This run uses the ASAP7 PDK with modified .lib files. The gates' delay, capacitance and power values were changed, so the results differ from those of the original ASAP7. The other PDK files (.lef, .gds, wire RC) are unchanged.

<file path="config.mk">
export PLATFORM = asap7
export DESIGN_NAME = frac_to_bcd_flat
export DESIGN_NICKNAME = d
export VERILOG_FILES = /design/src/rtl/frac_to_bcd_pkg.sv /design/src/rtl/frac_to_bcd_if.sv /design/src/rtl/frac_times10_step.sv /design/src/rtl/frac_to_bcd.sv /design/src/flat_wrapper.sv
export SDC_FILE = /design/constraint.sdc
export NUM_CORES = 1
export LEC_CHECK = 0
export ABC_AREA = 1
export BUFFER_PORTS_ARGS = -buffer_cell BUFx3_ASAP7_75t_R
export CORE_MARGIN = 2
export CORE_UTILIZATION = 25
export CORNER = TC
export DETAILED_ROUTE_END_ITERATION = 8
export HOLD_SLACK_MARGIN = 6.0
export PLACE_DENSITY_LB_ADDON = 0.2
export RECOVER_POWER = 25
export SLEW_MARGIN = 5
export SYNTH_ARGS = -nofsm -noshare
export SYNTH_HDL_FRONTEND = slang
export SYNTH_SLANG_ARGS = --single-unit
export TC_NLDM_LIB_FILES = /design/modified/asap7sc7p5t_AO_RVT_TT_nldm_211120.lib /design/modified/asap7sc7p5t_INVBUF_RVT_TT_nldm_220122.lib /design/modified/asap7sc7p5t_OA_RVT_TT_nldm_211120.lib /design/modified/asap7sc7p5t_SIMPLE_RVT_TT_nldm_211120.lib /design/modified/asap7sc7p5t_SEQ_RVT_TT_nldm_220123.lib
export TNS_END_PERCENT = 30
</file>
<file path="constraint.sdc">
# times in ps, capacitances in fF
create_clock -name clk -period 210 [get_ports clk]
set_input_delay 31.5 -clock clk [delete_from_list [all_inputs] [get_ports clk]]
set_output_delay 31.5 -clock clk [all_outputs]
set_load 1 [all_outputs]
</file>
<file path="src/rtl/frac_to_bcd_pkg.sv">
// Shared fixed-point definitions for the trig CORDIC datapath: Q0.32 widths,
// reference constants and the BCD converter state encoding.
package trig_fixed_pkg;

  localparam int FRAC_W      = 32;
  localparam int BCD_DIGIT_W = 4;

  localparam logic [31:0] PI_4      = 32'hC90FDAA2;
  localparam logic [31:0] INV_SQRT2 = 32'hB504F333;

  typedef enum logic {
    IDLE,
    CONV
  } state_t;

endpackage

</file>
<file path="src/rtl/frac_to_bcd_if.sv">
// Request/result bundle between a fraction producer and the BCD converter.
interface frac_to_bcd_if #(
  parameter int NDIGITS = 8,
  parameter int FRAC_W  = 32
);

  logic                   start;
  logic [FRAC_W-1:0]      frac;
  logic                   busy;
  logic                   done;
  logic [4*NDIGITS-1:0]   bcd;

  modport master (output start, frac, input busy, done, bcd);
  modport slave  (input start, frac, output busy, done, bcd);

endinterface

</file>
<file path="src/rtl/frac_times10_step.sv">
// One decimal digit extraction: multiplies a Q0.W fraction by ten and splits
// the product into its integer digit and the remaining fraction.
module frac_times10_step
  import trig_fixed_pkg::*;
#(
  parameter int ACC_W = 32
) (
  input  logic [ACC_W-1:0]       i_acc,
  output logic [BCD_DIGIT_W-1:0] o_digit,
  output logic [ACC_W-1:0]       o_rem
);

  logic [ACC_W+3:0] w_wide;
  logic [ACC_W+3:0] w_prod;

  // x*10 as x*8 + x*2; the integer part can never exceed 9 because x < 1
  assign w_wide  = {4'b0000, i_acc};
  assign w_prod  = (w_wide << 3) + (w_wide << 1);
  assign o_digit = w_prod[ACC_W+3:ACC_W];
  assign o_rem   = w_prod[ACC_W-1:0];

endmodule

</file>
<file path="src/rtl/frac_to_bcd.sv">
// Sequential Q0.FRAC_W fraction to packed-BCD converter: one truncated decimal
// digit per clock, result published with a one-cycle done pulse.
module frac_to_bcd #(
  parameter int NDIGITS = 8,
  parameter int FRAC_W  = 32
) (
  input  logic          clk,
  input  logic          reset_n,
  frac_to_bcd_if.slave  bus
);

  import trig_fixed_pkg::*;

  localparam int SREG_W = BCD_DIGIT_W * NDIGITS;
  localparam int CNT_W  = (NDIGITS < 2) ? 1 : $clog2(NDIGITS);
  localparam logic [CNT_W-1:0] LAST_CNT = CNT_W'(NDIGITS - 1);

  state_t                   r_state;
  state_t                   w_stateNext;
  logic [FRAC_W-1:0]        r_acc;
  logic [CNT_W-1:0]         r_cnt;
  logic [SREG_W-1:0]        r_sreg;
  logic [SREG_W-1:0]        r_bcd;
  logic                     r_done;
  logic [SREG_W-1:0]        w_sregNext;
  logic [BCD_DIGIT_W-1:0]   w_digit;
  logic [FRAC_W-1:0]        w_rem;
  logic                     w_accept;
  logic                     w_lastStep;

  frac_times10_step #(
    .ACC_W (FRAC_W)
  ) u_step (
    .i_acc   (r_acc),
    .o_digit (w_digit),
    .o_rem   (w_rem)
  );

  always_ff @(posedge clk or negedge reset_n) begin
    if (!reset_n) begin
      r_state <= IDLE;
    end else begin
      r_state <= w_stateNext;
    end
  end

  // start is only looked at in IDLE, so requests during a conversion are dropped
  always_comb begin
    w_stateNext = r_state;
    w_accept    = 1'b0;
    w_lastStep  = 1'b0;
    case (r_state)
      IDLE: begin
        if (bus.start) begin
          w_accept    = 1'b1;
          w_stateNext = CONV;
        end
      end
      CONV: begin
        if (r_cnt == LAST_CNT) begin
          w_lastStep  = 1'b1;
          w_stateNext = IDLE;
        end
      end
      default: w_stateNext = IDLE;
    endcase
  end

  generate
    if (NDIGITS == 1) begin : g_single
      assign w_sregNext = w_digit;
    end else begin : g_multi
      assign w_sregNext = {r_sreg[SREG_W-5:0], w_digit};
    end
  endgenerate

  always_ff @(posedge clk or negedge reset_n) begin
    if (!reset_n) begin
      r_acc  <= '0;
      r_cnt  <= '0;
      r_sreg <= '0;
      r_bcd  <= '0;
      r_done <= 1'b0;
    end else begin
      r_done <= 1'b0;
      if (w_accept) begin
        r_acc  <= bus.frac;
        r_cnt  <= '0;
        r_sreg <= '0;
      end else if (r_state == CONV) begin
        r_acc  <= w_rem;
        r_cnt  <= r_cnt + 1'b1;
        r_sreg <= w_sregNext;
        // the final digit is folded straight into the published result
        if (w_lastStep) begin
          r_bcd  <= w_sregNext;
          r_done <= 1'b1;
        end
      end
    end
  end

  assign bus.busy = (r_state == CONV);
  assign bus.done = r_done;
  assign bus.bcd  = r_bcd;

endmodule

</file>
<file path="src/flat_wrapper.sv">
// flat-port wrapper written by rule: the top's interface ports become plain ports
module frac_to_bcd_flat import trig_fixed_pkg::*;
#(
  parameter int NDIGITS = 8,
  parameter int FRAC_W  = 32
)
  (clk, reset_n, bus_start, bus_frac, bus_busy, bus_done, bus_bcd);
  frac_to_bcd_if #(.NDIGITS(NDIGITS), .FRAC_W(FRAC_W)) bus_i ();
  input  logic clk;
  input  logic reset_n;
  input wire logic [$bits(bus_i.start)-1:0] bus_start;
  input wire logic [$bits(bus_i.frac)-1:0] bus_frac;
  output wire logic [$bits(bus_i.busy)-1:0] bus_busy;
  output wire logic [$bits(bus_i.done)-1:0] bus_done;
  output wire logic [$bits(bus_i.bcd)-1:0] bus_bcd;
  assign bus_i.start = bus_start;
  assign bus_i.frac = bus_frac;
  assign bus_busy = bus_i.busy;
  assign bus_done = bus_i.done;
  assign bus_bcd = bus_i.bcd;
  frac_to_bcd #(.NDIGITS(NDIGITS), .FRAC_W(FRAC_W)) u_core (.clk(clk), .reset_n(reset_n), .bus(bus_i));
endmodule
</file>
<file path="asap7_excerpts/config.mk">
# Some lines of asap7/config.mk
# A value set with ?= is a default, which the design's own settings replace.
export DONT_USE_CELLS          = *x1p*_ASAP7* *xp*_ASAP7*
export DONT_USE_CELLS          += SDF* ICG*
export IO_PLACER_H             ?= M4
export IO_PLACER_V             ?= M5
export PLACE_DENSITY ?= 0.60
export MIN_ROUTING_LAYER       ?= M2
export MIN_CLK_ROUTING_LAYER   ?= M4
export MAX_ROUTING_LAYER       ?= M7
</file>
<file path="asap7_excerpts/tech.lef">
# Some lines of asap7/lef/asap7_tech_1x_201209.lef
LAYER M1
  TYPE ROUTING ;
  DIRECTION VERTICAL ;
  PITCH 0.036 ;
  WIDTH 0.018 ;
END M1
LAYER M2
  TYPE ROUTING ;
  DIRECTION HORIZONTAL ;
  WIDTH 0.018 ;
  PITCH 0.045 0.036 ;
END M2
LAYER M3
  TYPE ROUTING ;
  DIRECTION VERTICAL ;
  PITCH 0.036 ;
  WIDTH 0.018 ;
END M3
LAYER M4
  TYPE ROUTING ;
  DIRECTION HORIZONTAL ;
  PITCH 0.048 ;
  WIDTH 0.024 ;
END M4
LAYER M5
  TYPE ROUTING ;
  DIRECTION VERTICAL ;
  PITCH 0.048 ;
  WIDTH 0.024 ;
END M5
LAYER M6
  TYPE ROUTING ;
  DIRECTION HORIZONTAL ;
  PITCH 0.064 ;
  WIDTH 0.032 ;
END M6
LAYER M7
  TYPE ROUTING ;
  DIRECTION VERTICAL ;
  PITCH 0.064 ;
  WIDTH 0.032 ;
  TYPE ROUTING ;
  DIRECTION VERTICAL ;
END M7
# Some lines of asap7/lef/asap7sc7p5t_28_R_1x_220121a.lef
SITE asap7sc7p5t
  CLASS CORE ;
  SIZE 0.054 BY 0.270 ;
END asap7sc7p5t
</file>
<file path="asap7_excerpts/setRC.tcl">
# Some lines of asap7/setRC.tcl
# kohm/um and fF/um, for estimates until the routed wires are extracted.
set_layer_rc -layer M2 -resistance 4.62311E-02 -capacitance 1.84542E-01
set_layer_rc -layer M3 -resistance 3.63251E-02 -capacitance 1.53955E-01
set_layer_rc -layer M4 -resistance 2.03083E-02 -capacitance 1.89434E-01
set_layer_rc -layer M5 -resistance 1.93005E-02 -capacitance 1.71593E-01
set_layer_rc -layer M6 -resistance 1.18619E-02 -capacitance 1.76146E-01
set_layer_rc -layer M7 -resistance 1.25311E-02 -capacitance 1.47030E-01
set_wire_rc -signal -resistance 3.23151E-02 -capacitance 1.73323E-01
set_wire_rc -clock -resistance 5.13971E-02 -capacitance 1.44549E-01
</file>
<file path="asap7_excerpts/modified/cells.lib">
/* modified .lib (not the original values) */
/* An excerpt, not the whole library; the values are the modified ones that the flow read. It holds,
   for a selection of cell families, the type with the most instances after synthesis of the first
   run. Some cells of the worst setup path after layout of the first run are included. Some of that
   path's arcs have their delay table, with only the index points near the path's slews and loads.
   The other tables are samples, cut to their first index points. Units and nominal conditions, the
   same in each file, are given once. Other cells, attributes and tables are omitted. */
/* /design/modified/asap7sc7p5t_AO_RVT_TT_nldm_211120.lib (modified) */
library (asap7sc7p5t_AO_RVT_TT_nldm_211120) {
  delay_model : table_lookup;
  capacitive_load_unit (1,ff);
  leakage_power_unit : "1pW";
  time_unit : "1ps";
  voltage_unit : "1V";
  nom_voltage : 0.7;
  lu_table_template (delay_template_7x7_x1) {
    variable_1 : input_net_transition;
    variable_2 : total_output_net_capacitance;
  }
  cell (AOI21x1_ASAP7_75t_R) {
    area : 0.11664;
    leakage_power () {
      value : 147.272;
    }
    pin (Y) {
      direction : output;
      function : "(!A1 * !B) + (!A2 * !B)";
      timing () {
        related_pin : "A1";
        timing_sense : negative_unate;
        timing_type : combinational;
        cell_rise (delay_template_7x7_x1) {
          index_1 ("5, 10, 20");
          index_2 ("0.36, 0.72, 1.44");
          values ( \
            "6.49695, 7.71196, 10.0466", \
            "7.48865, 8.69213, 11.0407", \
            "8.96832, 10.4171, 13.027" \
          );
        }
      }
    }
    pin (A1) {
      direction : input;
      capacitance : 1.31277;
    }
    pin (A2) {
      direction : input;
      capacitance : 1.13668;
    }
    pin (B) {
      direction : input;
      capacitance : 1.33856;
    }
  }
}
/* /design/modified/asap7sc7p5t_INVBUF_RVT_TT_nldm_220122.lib (modified) */
library (asap7sc7p5t_INVBUF_RVT_TT_nldm_211120) {
  lu_table_template (delay_template_7x7_x1) {
    variable_1 : input_net_transition;
    variable_2 : total_output_net_capacitance;
  }
  cell (BUFx2_ASAP7_75t_R) {
    area : 0.0729;
    leakage_power () {
      value : 96.8625;
    }
    pin (Y) {
      direction : output;
      function : "A";
      timing () {
        related_pin : "A";
        timing_sense : positive_unate;
        timing_type : combinational;
        cell_rise (delay_template_7x7_x1) {
          index_1 ("5, 10, 20");
          index_2 ("1.44, 2.88");
          values ( \
            "15.9394, 19.0601", \
            "17.6125, 20.6677", \
            "20.6532, 23.729" \
          );
        }
      }
    }
    pin (A) {
      direction : input;
      capacitance : 0.518251;
    }
  }
  cell (INVx1_ASAP7_75t_R) {
    area : 0.04374;
    leakage_power () {
      value : 77.7614;
    }
    pin (Y) {
      direction : output;
      function : "!A";
      timing () {
        related_pin : "A";
        timing_sense : negative_unate;
        timing_type : combinational;
        cell_rise (delay_template_7x7_x1) {
          index_1 ("5, 10");
          index_2 ("0.72, 1.44");
          values ( \
            "5.80201, 8.26665", \
            "7.30746, 9.75736" \
          );
        }
      }
    }
    pin (A) {
      direction : input;
      capacitance : 0.824504;
    }
  }
}
/* /design/modified/asap7sc7p5t_OA_RVT_TT_nldm_211120.lib (modified) */
library (asap7sc7p5t_OA_RVT_TT_nldm_211120) {
  lu_table_template (delay_template_7x7_x1) {
    variable_1 : input_net_transition;
    variable_2 : total_output_net_capacitance;
  }
  cell (OAI21x1_ASAP7_75t_R) {
    area : 0.11664;
    leakage_power () {
      value : 110.667;
    }
    pin (Y) {
      direction : output;
      function : "(!A1 * !A2) + (!B)";
      timing () {
        related_pin : "A2";
        timing_sense : negative_unate;
        timing_type : combinational;
        cell_rise (delay_template_7x7_x1) {
          index_1 ("10, 20");
          index_2 ("0.72, 1.44");
          values ( \
            "10.8725, 13.5175", \
            "13.1672, 16.0041" \
          );
        }
      }
    }
    pin (A1) {
      direction : input;
      capacitance : 1.02341;
    }
    pin (A2) {
      direction : input;
      capacitance : 0.876297;
    }
    pin (B) {
      direction : input;
      capacitance : 1.15063;
    }
  }
}
/* /design/modified/asap7sc7p5t_SIMPLE_RVT_TT_nldm_211120.lib (modified) */
library (asap7sc7p5t_SIMPLE_RVT_TT_nldm_211120) {
  lu_table_template (delay_template_7x7_x1) {
    variable_1 : input_net_transition;
    variable_2 : total_output_net_capacitance;
  }
  power_lut_template (power_template_7x7_x1) {
    variable_1 : input_transition_time;
    variable_2 : total_output_net_capacitance;
  }
  cell (AND2x2_ASAP7_75t_R) {
    area : 0.08748;
    leakage_power () {
      value : 187.233;
    }
    pin (Y) {
      direction : output;
      function : "(A * B)";
      timing () {
        related_pin : "B";
        timing_sense : positive_unate;
        timing_type : combinational;
        cell_rise (delay_template_7x7_x1) {
          index_1 ("5, 10");
          index_2 ("2.88, 5.76");
          values ( \
            "12.4198, 15.818", \
            "13.3096, 16.6957" \
          );
        }
        cell_fall (delay_template_7x7_x1) {
          index_1 ("5, 10, 20");
          index_2 ("1.44, 2.88, 5.76");
          values ( \
            "10.2641, 11.9351, 14.796", \
            "11.1769, 12.8571, 15.7164", \
            "13.1612, 14.8305, 17.6977" \
          );
        }
      }
      internal_power () {
        related_pin : "B";
        rise_power (power_template_7x7_x1) {
          index_1 ("5, 10");
          index_2 ("1.44, 2.88, 5.76");
          values ( \
            "0.176848, 0.184854, 0.193052", \
            "0.173432, 0.181351, 0.189737" \
          );
        }
      }
    }
    pin (A) {
      direction : input;
      capacitance : 0.560658;
    }
    pin (B) {
      direction : input;
      capacitance : 0.610534;
    }
  }
  cell (AND3x1_ASAP7_75t_R) {
    area : 0.08748;
    pin (Y) {
      direction : output;
      function : "(A * B * C)";
      timing () {
        related_pin : "A";
        timing_sense : positive_unate;
        timing_type : combinational;
        cell_fall (delay_template_7x7_x1) {
          index_1 ("5, 10");
          index_2 ("0.72, 1.44");
          values ( \
            "7.45805, 8.89029", \
            "8.44295, 9.87552" \
          );
        }
      }
    }
    pin (A) {
      direction : input;
      capacitance : 0.684116;
    }
    pin (B) {
      direction : input;
      capacitance : 0.641497;
    }
    pin (C) {
      direction : input;
      capacitance : 0.640656;
    }
  }
  cell (MAJx2_ASAP7_75t_R) {
    area : 0.13122;
    leakage_power () {
      value : 269.398;
    }
    pin (Y) {
      direction : output;
      function : "(A * B) + (A * C) + (B * C)";
      timing () {
        related_pin : "A";
        timing_sense : positive_unate;
        timing_type : combinational;
        cell_rise (delay_template_7x7_x1) {
          index_1 ("5, 10");
          index_2 ("1.44, 2.88");
          values ( \
            "11.7755, 13.865", \
            "12.5771, 14.6625" \
          );
        }
      }
    }
    pin (A) {
      direction : input;
      capacitance : 0.603594;
    }
    pin (B) {
      direction : input;
      capacitance : 1.13899;
    }
    pin (C) {
      direction : input;
      capacitance : 0.9686;
    }
  }
  cell (NAND2x1_ASAP7_75t_R) {
    area : 0.08748;
    leakage_power () {
      value : 128.642;
    }
    pin (Y) {
      direction : output;
      function : "(!A) + (!B)";
      timing () {
        related_pin : "A";
        timing_sense : negative_unate;
        timing_type : combinational;
        cell_rise (delay_template_7x7_x1) {
          index_1 ("5, 10, 20");
          index_2 ("0.72, 1.44, 2.88");
          values ( \
            "9.44316, 12.1406, 17.4017", \
            "11.0042, 13.7901, 19.0337", \
            "14.3331, 17.0666, 22.3752" \
          );
        }
      }
    }
    pin (A) {
      direction : input;
      capacitance : 1.29714;
    }
    pin (B) {
      direction : input;
      capacitance : 1.29733;
    }
  }
  cell (NOR2x1_ASAP7_75t_R) {
    area : 0.08748;
    leakage_power () {
      value : 100.937;
    }
    pin (Y) {
      direction : output;
      function : "(!A * !B)";
      internal_power () {
        related_pin : "B";
        rise_power (power_template_7x7_x1) {
          index_1 ("5, 10");
          index_2 ("0.72, 1.44");
          values ( \
            "0.2258, 0.230225", \
            "0.218641, 0.225451" \
          );
        }
      }
    }
    pin (A) {
      direction : input;
      capacitance : 1.01137;
    }
    pin (B) {
      direction : input;
      capacitance : 1.02735;
    }
  }
  cell (NOR2x2_ASAP7_75t_R) {
    area : 0.1458;
    pin (Y) {
      direction : output;
      function : "(!A * !B)";
      timing () {
        related_pin : "B";
        timing_sense : negative_unate;
        timing_type : combinational;
        cell_fall (delay_template_7x7_x1) {
          index_1 ("5, 10, 20, 40");
          index_2 ("2.88, 5.76");
          values ( \
            "6.81136, 10.0822", \
            "7.90813, 11.2203", \
            "10.1626, 13.6113", \
            "13.4242, 17.9131" \
          );
        }
      }
    }
    pin (A) {
      direction : input;
      capacitance : 1.9501;
    }
    pin (B) {
      direction : input;
      capacitance : 2.07134;
    }
  }
  cell (OR2x2_ASAP7_75t_R) {
    area : 0.08748;
    leakage_power () {
      value : 180.223;
    }
    pin (Y) {
      direction : output;
      function : "(A) + (B)";
      timing () {
        related_pin : "A";
        timing_sense : positive_unate;
        timing_type : combinational;
        cell_rise (delay_template_7x7_x1) {
          index_1 ("5, 10, 20");
          index_2 ("1.44, 2.88, 5.76");
          values ( \
            "16.2604, 19.2253, 24.5293", \
            "17.8108, 20.7898, 26.0962", \
            "20.7702, 23.7107, 29.0149" \
          );
        }
      }
    }
    pin (A) {
      direction : input;
      capacitance : 0.476314;
    }
    pin (B) {
      direction : input;
      capacitance : 0.489518;
    }
  }
  cell (TIEHIx1_ASAP7_75t_R) {
    area : 0.04374;
    leakage_power () {
      value : 0.832991;
    }
    pin (H) {
      direction : output;
      function : "1";
    }
  }
  cell (XNOR2x1_ASAP7_75t_R) {
    area : 0.17496;
    leakage_power () {
      value : 309.023;
    }
    pin (Y) {
      direction : output;
      function : "(A * B) + (!A * !B)";
      timing () {
        related_pin : "A";
        timing_sense : positive_unate;
        timing_type : combinational;
        when : "B";
        cell_rise (delay_template_7x7_x1) {
          index_1 ("5, 10");
          index_2 ("0.72, 1.44, 2.88");
          values ( \
            "17.7261, 19.7244, 22.913", \
            "19.0462, 20.9566, 24.2185" \
          );
        }
      }
    }
    pin (A) {
      direction : input;
      capacitance : 1.58034;
    }
    pin (B) {
      direction : input;
      capacitance : 1.577;
    }
  }
}
/* /design/modified/asap7sc7p5t_SEQ_RVT_TT_nldm_220123.lib (modified) */
library (asap7sc7p5t_SEQ_RVT_TT_nldm_220123) {
  lu_table_template (delay_template_7x7) {
    variable_1 : input_net_transition;
    variable_2 : total_output_net_capacitance;
  }
  power_lut_template (passive_power_template_7x1) {
    variable_1 : input_transition_time;
  }
  cell (DFFASRHQNx1_ASAP7_75t_R) {
    area : 0.37908;
    leakage_power () {
      value : 288.555;
    }
    pin (QN) {
      direction : output;
      function : "IQN";
      timing () {
        related_pin : "CLK";
        timing_sense : non_unate;
        timing_type : rising_edge;
        cell_fall (delay_template_7x7) {
          index_1 ("20, 40, 80");
          index_2 ("2.88, 5.76, 11.52");
          values ( \
            "39.7684, 47.1557, 59.0475", \
            "42.8856, 50.2752, 62.1753", \
            "47.4071, 54.7986, 66.7007" \
          );
        }
      }
    }
    pin (CLK) {
      direction : input;
      capacitance : 0.50456;
      internal_power () {
        when : "(!D * !RESETN * !SETN * !QN)";
        rise_power (passive_power_template_7x1) {
          index_1 ("5, 10, 20");
          values ( \
            "0.248323, 0.24562, 0.241082" \
          );
        }
      }
    }
    pin (D) {
      direction : input;
      capacitance : 0.61223;
    }
    pin (RESETN) {
      direction : input;
      capacitance : 0.806371;
    }
    pin (SETN) {
      direction : input;
      capacitance : 1.1766;
    }
    ff (IQN,IQNN) {
      clear : "!SETN";
      clocked_on : "CLK";
      next_state : "!D";
      preset : "!RESETN";
    }
  }
}
</file>
# results with the modified .lib
# Yosys cells after proc, flatten, opt, wreduce, memory -nomap -nowiden
# Index checks and enable logic that the tools add are counted.
[totals] reg_bits=97 latchBits=0 ram_bits=0 mem_bits_ro=0 inputBits=35 output_inout_bits=34 wordCells=28 memories=0
[op_classes] add_sub_neg=2 mul=0 div=0 n_lt_le_gt_ge=0 eq_ne=1 shifts=0 n_mux=15 bitwise_logic=2 n_reduce_logical=2
[op_table] operator="$mux W32" n=2
[op_table] operator="$mux W28" n=2
[op_table] operator="$add A35 B33 Y36" n=1
[op_table] operator="$mux W1" n=8
[op_table] operator="$mux W3" n=2
[op_table] operator="$add A3 B1 Y3 const B" n=1
[op_table] operator="$eq A3 B3 Y1 const B" n=1
[op_table] operator="$reduce_and A3 Y1" n=1
[op_table] operator="$not A1 Y1" n=2
[op_table] operator="$pmux W1 S2" n=1
[op_table] operator="$reduce_bool A2 Y1" n=1

# Logic depth before layout (Yosys ltp)
# Gate-level depths: netlist of the first run.
[logic_depth] word_depth=6 ltp_mapped=12 depth_no_buf=11

# Hierarchy
# From an unflattened synthesis of the first run, not the netlist that was laid out.
[unflattened] cells_unflattened=1005 hier_area_um2=119.512
[by_module_without_submodules] module="frac_to_bcd" n_inst=1 cells_each=570 area_each_um2=76.078 seq_area_each_um2=36.771
[by_module_without_submodules] module="frac_times10_step" n_inst=1 cells_each=435 area_each_um2=43.434 seq_area_each_um2=0.000

# Worst setup path after synthesis of the first run
# No wires, ideal clock.
[synth_timing] kind="register to register" from="register u_core.r_acc[3]" to="register u_core.r_acc[31]" setup_time_ps=11.9 t_arrival_ps=190.4 required_ps=198.1 path_slack_ps=7.7 path_stages_with_launch=12 n_path_buf=0 period_less_slack_ps=202.3 cell_sequence="DFFASRHQNx1 INVx2 FAx1 INVx1 AND3x1 NOR2x1 INVx1 AND3x1 OAI21x1 AND2x2 AO21x1 OAI21x1"
[synth_between] elab_chain_cells=3
[synth_lines] item="start, declared" line_no="frac_to_bcd.sv:20" source="logic [FRAC_W-1:0] r_acc;"
[synth_lines] item="start signal, assigned" line_no="frac_to_bcd.sv:87" source="r_acc <= bus.frac;"
[synth_lines] item="start signal, assigned" line_no="frac_to_bcd.sv:91" source="r_acc <= w_rem;"
[synth_lines] item="$add A35 B33 Y36" line_no="frac_times10_step.sv:18" source="assign w_prod = (w_wide << 3) + (w_wide << 1);"
[synth_lines] item="$mux W32" line_no="frac_to_bcd.sv:90" source="end else if (r_state == CONV) begin"
[synth_lines] item="$mux W32" line_no="frac_to_bcd.sv:86" source="if (w_accept) begin"
# No other way between the ends. The select of a mux whose other input is x is not followed.
# A chain may end at the register's enable or synchronous reset.

# Final worst setup path of the first run
[layout_timing] from="register u_core.r_acc[4]" to="register u_core.r_sreg[1]"
[layout_between] elab_chain_cells=3
[layout_lines] item="$add A35 B33 Y36" line_no="frac_times10_step.sv:18"
[layout_lines] item="$mux W28" line_no="frac_to_bcd.sv:90"
[layout_lines] item="$mux W28" line_no="frac_to_bcd.sv:86"
[layout_lines] item="end signal, assigned" line_no="frac_to_bcd.sv:93" source="r_sreg <= w_sregNext;"
[layout_lines] item="end, declared" line_no="frac_to_bcd.sv:22" source="logic [SREG_W-1:0] r_sreg;"
# No other way between the ends. The select of a mux whose other input is x is not followed.

# The excerpt's cells in the synthesized netlist of the first run
[synth_cells_by_type] cell_type="INVx1" n=156 total_area_um2=6.823
[synth_cells_by_type] cell_type="NOR2x1" n=130 total_area_um2=11.372
[synth_cells_by_type] cell_type="AND2x2" n=104 total_area_um2=9.098
[synth_cells_by_type] cell_type="DFFASRHQNx1" n=97 total_area_um2=36.771
[synth_cells_by_type] cell_type="OAI21x1" n=60 total_area_um2=6.998
[synth_cells_by_type] cell_type="AOI21x1" n=47 total_area_um2=5.482
[synth_cells_by_type] cell_type="AND3x1" n=27 total_area_um2=2.362
[synth_cells_by_type] cell_type="MAJx2" n=26 total_area_um2=3.412
[synth_cells_by_type] cell_type="BUFx2" n=18 total_area_um2=1.312
[synth_cells_by_type] cell_type="NAND2x1" n=14 total_area_um2=1.225
[synth_cells_by_type] cell_type="NOR2x2" n=9 total_area_um2=1.312
[synth_cells_by_type] cell_type="XNOR2x1" n=2 total_area_um2=0.350
[synth_cells_by_type] cell_type="OR2x2" n=1 total_area_um2=0.087
[synth_cells_by_type] cell_type="TIEHIx1" n=1 total_area_um2=0.044
[synth_cells_by_type] cell_type="other types (19)" n=143 total_area_um2=16.869
[synth_cells_by_type] cell_type="all cells" n=835 total_area_um2=103.518

# Slew, load and delay along the final worst setup path of the first run
# Loads are pin plus wire capacitance. Wire resistance can move a delay away from a plain table lookup.
[layout_path_start] kind="register to register" launch_clk_at_ps=64.6
[layout_arcs] cell_type="DFFASRHQNx1" arc="CLK->QN" edges="rise->fall" wire_delay_in_ps=0.0 input_slew_ps=31.3 output_load_fF=6.87 arc_delay_ps=50.5 t_out_ps=115.1
[layout_arcs] cell_type="NOR2x1" arc="A->Y" edges="fall->rise" wire_delay_in_ps=1.5 input_slew_ps=37.2 output_load_fF=2.65 arc_delay_ps=17.4 t_out_ps=134.0
[layout_arcs] cell_type="NOR2x2" arc="A->Y" edges="rise->fall" wire_delay_in_ps=0.2 input_slew_ps=21.2 output_load_fF=3.21 arc_delay_ps=11.6 t_out_ps=145.8
[layout_arcs] cell_type="AND2x2" arc="B->Y" edges="fall->fall" wire_delay_in_ps=0.5 input_slew_ps=12.8 output_load_fF=2.83 arc_delay_ps=13.3 t_out_ps=159.5
[layout_arcs] cell_type="AND3x1" arc="A->Y" edges="fall->fall" wire_delay_in_ps=0.1 input_slew_ps=8.0 output_load_fF=0.92 arc_delay_ps=8.4 t_out_ps=168.1
[layout_arcs] cell_type="INVx1" arc="A->Y" edges="fall->rise" wire_delay_in_ps=0.1 input_slew_ps=5.2 output_load_fF=0.73 arc_delay_ps=5.9 t_out_ps=174.0
[layout_arcs] cell_type="AND2x2" arc="B->Y" edges="rise->rise" wire_delay_in_ps=0.1 input_slew_ps=7.5 output_load_fF=4.87 arc_delay_ps=14.8 t_out_ps=188.9
[layout_arcs] cell_type="NOR2x2" arc="B->Y" edges="rise->fall" wire_delay_in_ps=1.0 input_slew_ps=15.4 output_load_fF=3.54 arc_delay_ps=9.7 t_out_ps=199.5
[layout_arcs] cell_type="OAI21x1" arc="A1->Y" edges="fall->rise" wire_delay_in_ps=0.5 input_slew_ps=13.6 output_load_fF=2.97 arc_delay_ps=20.2 t_out_ps=220.2
[layout_arcs] cell_type="AND3x1" arc="C->Y" edges="rise->rise" wire_delay_in_ps=0.7 input_slew_ps=32.8 output_load_fF=1.09 arc_delay_ps=16.1 t_out_ps=237.0
[layout_arcs] cell_type="NOR2x1" arc="B->Y" edges="rise->fall" wire_delay_in_ps=0.1 input_slew_ps=8.7 output_load_fF=2.79 arc_delay_ps=10.4 t_out_ps=247.5
[layout_arcs] cell_type="OAI21x1" arc="A2->Y" edges="fall->rise" wire_delay_in_ps=0.4 input_slew_ps=17.3 output_load_fF=0.67 arc_delay_ps=12.4 t_out_ps=260.2
[layout_capture] t_arrival_ps=260.3 required_ps=262.7 path_slack_ps=2.4

# results with the modified .lib
==> metrics.cfg, run 1 <==
[setup_path]
worstPathRequired_ps=263
setup.worst_path.end_class=register
crit_chain=NOR2x1 > NOR2x2 > AND2x2 > AND3x1 > INVx1 > AND2x2 > NOR2x2 > OAI21x1 > AND3x1 > NOR2x1 > OAI21x1
worst-setup-path-type=register to register
r2r_start=u_core.r_acc[4]
cp-start-kind=register
crit_fanout=6
crit_path_start=u_core.r_acc[4]
r2r_slack_ps=2
worst_path_max_delay_cell=DFFASRHQNx1
cpPeakStageDelay_ps=51
worstPathArrival_ps=260

[sta]
setup_viol_count_final=0
finalHoldViolations=0
rsz0062_at_grt=true
worst_slack_ps=2.37
tightest_slew_ps=178
slew_headroom_pct=44.4
max_freq_ghz=4.82
min_period_ps=208
finalCritPeriodShare_pct=98.9
skew_ps=5.98
slew_violations=0

[global_route]
grt_pass1_vias=7179
grt_use_total_pct=5.27
grt_max_degree=40
grt_overflow_total=0
grt_pass1_wl_um=3950

[pwr]
leakage_nw=95.0
power.density_nw_per_um2=40400
power_mw=5.09
ir_worst_vdd_uv=8030

[cells_and_area]
antenna_cells=0
final_cells=1237
utilization_pct=31.1
multiInputGateArea_um2=57.6
finalNetCount=1120
seqCellArea_um2=36.8
nFillCells=2041
drive_above_1_share_pct=34.8
syn2layout_area_growth_pct=21.7

[synth]
synth_comb_area_leader=simple AND/OR/NAND/NOR gates
yosys.area_share.simple_pct=26.2
yosys_warnings=1
avgSynthCellArea_um2=0.124
ys_types=33
syn_area_um2=104
synth-seq-cells=97
synthAdderAreaFrac_pct=3.49
ys_seq_area_share_pct=35.5
postSynthCellCount=835
synth_compound_area_share_pct=24.7
synth_xor_area_share_pct=0.986

[hold_path]
min_path_type=input pin to register
hp-start=bus_frac[10]

[cts]
root_buffer=BUFx4
cts_buffer_depth=2
cts_tree=done
clk_pin_slew_ps=31
numCtsBuffers=9
cts.sinks=97
ctsHtreeMaxLevel=3
clock_latency_ps=66

[die]
ios=69
coreArea_um2=405
std_cell_rows=74
die_h_um=24.3
start_util_pct=25.6
die_w_um=24.3
die_area_um2=593

[drt]
dr.pass1.iters=3
dr.first_iter.drc_count=123
drcViolationCount=0
vias_per_cell=6.17
wirelength_um=2550
antenna_left=0
dr_total_vias=7627
routedWlPerCell_um=2.06

[placed_design]
numPlacedInstances=1143
place_congestion=0.570
dp_hpwl_um=2010
io_buffers=68
dp_slack_ps=0.907

[status]
status=completed

[run]
drv_cap=0

==> logic make-up after synthesis <==
group	after synthesis
flops	97
xor+xnor	6
fa+ha+maj	27
other cells	1
compound gates	217
buf+inv	190
simple gates	297
==> cells in the mapped netlist, drive strengths merged <==
| cell type | instances | area, um^2 |
|---|---|---|
| BUF | 25 | 2.01 |
| AOI221 | 1 | 0.204 |
| NOR3 | 2 | 0.321 |
| TIEHI | 1 | 0.0437 |
| AO21 | 47 | 4.11 |
| DFFASRHQN | 97 | 36.8 |
| NAND2 | 15 | 1.37 |
| XOR2 | 4 | 0.671 |
| OAI21 | 60 | 7.00 |
| OA21 | 7 | 0.714 |
| MAJ | 26 | 3.41 |
| OAI22 | 1 | 0.146 |
| INV | 165 | 7.35 |
| AO221 | 7 | 1.02 |
| AOI211 | 1 | 0.175 |
| OR2 | 1 | 0.0875 |
| FA | 1 | 0.204 |
| AOI21 | 47 | 5.48 |
| NOR2 | 139 | 12.7 |
| AND2 | 111 | 10.1 |
| AND3 | 29 | 2.57 |
| XNOR2 | 2 | 0.350 |
| OA22 | 19 | 2.77 |
| AOI22 | 27 | 3.94 |
==> where the power goes <==
group          switching (mW)  internal, mW
Combinational            2.15          1.55
Sequential              0.268         0.822
Clock                   0.219        0.0916
Total                    2.63          2.46
==> routing by layer <==
metal | vias up | routed length, um | global-route usage (%)
M6 | 0 | 0 | 0
M7 | - | 0 | 0
M2 | 4349 | 1160 | 12.7
M4 | 38 | 119 | 1.47
M5 | 0 | 37 | 0.806
M3 | 191 | 1230 | 10.6
M1 | 3049 | - | -
==> timing repair <==
| item | 4_1_cts | 5_1_grt |
|---|---|---|
| gates resized for setup | 2 | 12 |
| endpoints found under the setup margin | 2 | 18 |
| hold endpoints to repair | 42 | 4 |
| setup buffers | 1 | 7 |
| pin swaps | 0 | 15 |
| hold buffers | 65 | 5 |
==> cell type report <==
| cell class | count | area share, % |
|---|---|---|
| multi-input cells | 547 | 45.8 |
| repair buffers | 167 | 11.2 |
| clock inverters | 5 | 0.336 |
| clock buffers | 11 | 0.880 |
| inverters | 165 | 5.87 |
| well taps | 148 | 3.43 |
| tie cells | 97 | 3.37 |
| flip-flops and latches | 97 | 29.2 |
==> worst paths after layout <==
kind,endpoint,depth (start not counted)
max in group asynchronous,u_core.bus.bcd[8],4
worst min register to register,u_core.r_sreg[3],1
worst max-delay path,u_core.r_sreg[1],11
min in group asynchronous,u_core.bus.done,4
worst min-delay path,u_core.r_acc[10],4
worst max register to register,u_core.r_sreg[1],11
==> worst max-delay path, delay by kind of cell (launching register included) <==
kind,cells,cell delay [ps]
AOI/OAI and AO/OA,2,33
buffers and inverters,1,6
DFF,1,51
and+or+nand+nor,8,102
==> registers in the layout, summed over array words and instances (netlist names) <==
signal and cells:
u_core.r_acc 32, u_core.bus.done 1, u_core.bus.bcd 32, u_core.bus.busy 1, u_core.r_cnt 3, u_core.r_sreg 28
==> placed cells by master (no fill, tap or decap), drive strengths merged <==
cell / Yosys / final
AND2: 111 / 111
AND3: 29 / 29
AO21: 47 / 47
AO221: 7 / 7
AOI21: 47 / 47
AOI211: 1 / 1
AOI22: 27 / 27
AOI221: 1 / 1
BUF: 25 / 178
DFFASRHQN: 97 / 97
FA: 1 / 1
INV: 165 / 170
MAJ: 26 / 26
NAND2: 15 / 15
NOR2: 139 / 139
NOR3: 2 / 2
OA21: 7 / 7
OA22: 19 / 19
OAI21: 60 / 60
OAI22: 1 / 1
OR2: 1 / 1
TIEHI: 1 / 97
XNOR2: 2 / 2
XOR2: 4 / 4
==> through the flow <==
step / setup TNS (ps) / instance area [um^2] / hold slack [ps]
finish: 0 / 126 / 13.6
global placement: 0 / 118 / 38.6
detailed placement: 0 / 118 / 38.8
global route: -33.6 / 126 / 7.28
CTS: -1.87 / 125 / 6.47
floorplan: 0 / 108 / 19.9
No activity file was read; power rests on OpenSTA's default activity.
==> run 2, diff against run 1 <==
--- a/config.mk
+++ b/config.mk
@@ -11,6 +11,7 @@
 export CORE_UTILIZATION = 25
 export CORNER = TC
 export DETAILED_ROUTE_END_ITERATION = 8
+export GPL_TIMING_DRIVEN = 0
 export HOLD_SLACK_MARGIN = 6.0
 export PLACE_DENSITY_LB_ADDON = 0.2
 export RECOVER_POWER = 25
# results with the modified .lib
==> metrics.cfg, run 2 (synthesis results as in run 1) <==
[run]
drv_cap=0  ; unchanged

[drt]
m3_length_um=1240  ; +1.1%
dr.first_iter.drc_count=96  ; -22%
wl_m2_um=1180  ; +1.3%
wirelength_um=2600  ; +2.0%
routedWlPerCell_um=2.09  ; +1.4%
antenna_left=0  ; unchanged
wl_m4_um=138  ; +16%
dr_total_vias=7775  ; +1.9%
vias_per_cell=6.25  ; +1.4%
dr.pass1.iters=4  ; +1
drcViolationCount=0  ; unchanged

[sta]
skew_ps=5.60  ; -0.381 ps
finalHoldViolations=0  ; unchanged
worst_slack_ps=-6.31  ; -8.68 ps
min_period_ps=216  ; +8.68 ps
rsz0062_at_grt=true
slew_headroom_pct=53.3  ; +8.9 points
setup_viol_count_final=7  ; +7
finalCritPeriodShare_pct=103  ; +4.1 points
tightest_slew_ps=150  ; -28.5 ps
fin_tns_setup_ps=-17.6  ; -17.6 ps
slew_violations=0  ; unchanged
max_freq_ghz=4.62  ; -4.0%

[placed_design]
io_buffers=67  ; -1.5%
numPlacedInstances=1148  ; +0.44%
dp_hpwl_um=2090  ; +3.9%
place_area_um2=119  ; +0.42%
dp_slack_ps=-11.8  ; -12.7 ps
place_congestion=0.615  ; +8.1%

[cells_and_area]
final_cells=1244  ; +0.57%
drive_above_1_share_pct=35.3  ; +0.51 points
utilization_pct=31.5  ; +0.33 points
most-common-layout-cells=154 x INVx1, 123 x NOR2x1, 104 x AND2x2
finalNetCount=1127  ; +0.63%
antenna_cells=0  ; unchanged
syn2layout_area_growth_pct=23.0
nFillCells=2098  ; +2.8%
final_common_cell=INVx1
design_area_um2=127  ; +1.1%

[setup_path]
critPathTopFamily=simple AND/OR/NAND/NOR gates
cpPeakStageDelay_ps=45  ; -6 ps
worstPathArrival_ps=271  ; +11 ps
worst-setup-path-type=register to register
r2r_slack_ps=-6  ; -9 ps
crit_buf_inv=3  ; +2
setup.worst_path.end_class=register
r2r_start=u_core.r_acc[2]
crit_fanout=3  ; -3
crit_chain=BUFx3 > NOR2x1 > NOR2x2 > AND2x2 > AND3x1 > INVx1 > AND2x2 > NOR2x2 > BUFx3 > NOR2x1 > XOR2x2 > OAI21x1
r2r_end=u_core.r_acc[17]
worst_path_max_delay_cell=DFFASRHQNx1
cp-start-kind=register
worstPathRequired_ps=264  ; +2 ps
worstRegToRegCells=12  ; +1

[cts]
cts.sinks=97  ; unchanged
numCtsBuffers=9  ; unchanged
cts_tree=done
cts_buffer_depth=2  ; unchanged
ctsHtreeMaxLevel=3  ; unchanged
clk_pin_slew_ps=33  ; about the same
root_buffer=BUFx4
clock_latency_ps=67  ; about the same

[hold_path]
whs_endpoint=u_core.r_acc[16]
whs_path_depth=5  ; +1
hp-start=bus_frac[16]
min_path_type=input pin to register

[global_route]
m3_usage_pct=10.6  ; +0.020 points
grt_max_degree=38  ; -5.0%
grt_pass1_vias=7208  ; +0.40%
use_m4_pct=1.47  ; unchanged
m2_usage_pct=13.0  ; +0.27 points
grt-busiest-layer=M2
grt_overflow_total=0  ; unchanged
grt_use_total_pct=5.33  ; +0.068 points
grt_pass1_wl_um=3980  ; +0.86%

[status]
status=finished, violations left
violations=setup timing

[die]
die_h_um=24.3  ; unchanged
coreArea_um2=405  ; unchanged
die_w_um=24.3  ; unchanged
std_cell_rows=74  ; unchanged
ios=69  ; unchanged
die_area_um2=593  ; unchanged
start_util_pct=25.6  ; unchanged

[pwr]
power.density_nw_per_um2=40600  ; +0.33%
ir_worst_vdd_uv=8860  ; +10%
leakage_nw=96.5  ; +1.5%

[run 2: cell types whose count changed in the layout (fill, tap and decap cells not counted), moves of 2 or more]
cell    delta
BUFx2      +9
BUFx3      -6
INVx2      -3
BUFx4f     +2
INVx3      +2
NOR2x1     -2
NOR2x2     +2
[run 2: cell type report]
type / count / area, um^2 / share of cell area (%)
multi-input cells: 547 / 57.9 / 45.5
flip-flops and latches: 97 / 36.8 / 28.9
repair buffers: 149 / 12.6 / 9.89
inverters: 165 / 7.39 / 5.81
well taps: 148 / 4.32 / 3.39
tie cells: 97 / 4.24 / 3.33
plain buffers: 25 / 2.29 / 1.80
clock buffers: 11 / 1.36 / 1.07
clock inverters: 5 / 0.467 / 0.367
[run 2: worst max path at each step]
stage | startpoint | endpoint | slack [ps] | depth (start not counted)
floorplan | u_core.r_acc[3] | u_core.r_acc[31] | 8 | 11
global placement | u_core.r_acc[3] | u_core.r_acc[31] | -13 | 11
detailed placement | u_core.r_acc[3] | u_core.r_acc[31] | -12 | 11
CTS | u_core.r_acc[2] | u_core.r_sreg[1] | -6 | 12
global route | u_core.r_acc[2] | u_core.r_sreg[1] | -15 | 12
finish | u_core.r_acc[2] | u_core.r_acc[17] | -6 | 12
[run 2: metal layers]
layer,share of wire [%],vias to the layer above
M5,1.6,0
M1,-,3063
M6,0,0
M7,0,-
M3,48,229
M2,45,4443
M4,5.3,40
[run 2: repair_timing]
item	4_1_cts	5_1_grt
pin swaps	4	20
gates resized for setup	11	11
setup buffers	10	5
hold endpoints to repair	61	1
endpoints found under the setup margin	12	23
hold buffers	64	1
[run 2: worst reg2reg max path: stages (launching register included)]
cell and delay (ps):
DFFASRHQNx1 45, BUFx3 24, NOR2x1 13, NOR2x2 11, AND2x2 11, AND3x1 8, INVx1 6, AND2x2 15
NOR2x2 11, BUFx3 18, NOR2x1 7, XOR2x2 26, OAI21x1 11
[run 2: metrics by stage]
stage / total power [mW] / hold slack [ps]
after floorplan: 4.20 / 19.9
after global placement: 4.73 / 40.4
after detailed placement: 4.75 / 40.9
after CTS: 5.16 / 6.40
after global routing: 5.43 / 7.25
final: 5.16 / 11.8
[run 2: power breakdown]
group | internal [mW] | switching (mW)
logic | 1.56 | 2.17
registers | 0.822 | 0.261
clock network | 0.117 | 0.231
total | 2.50 | 2.66
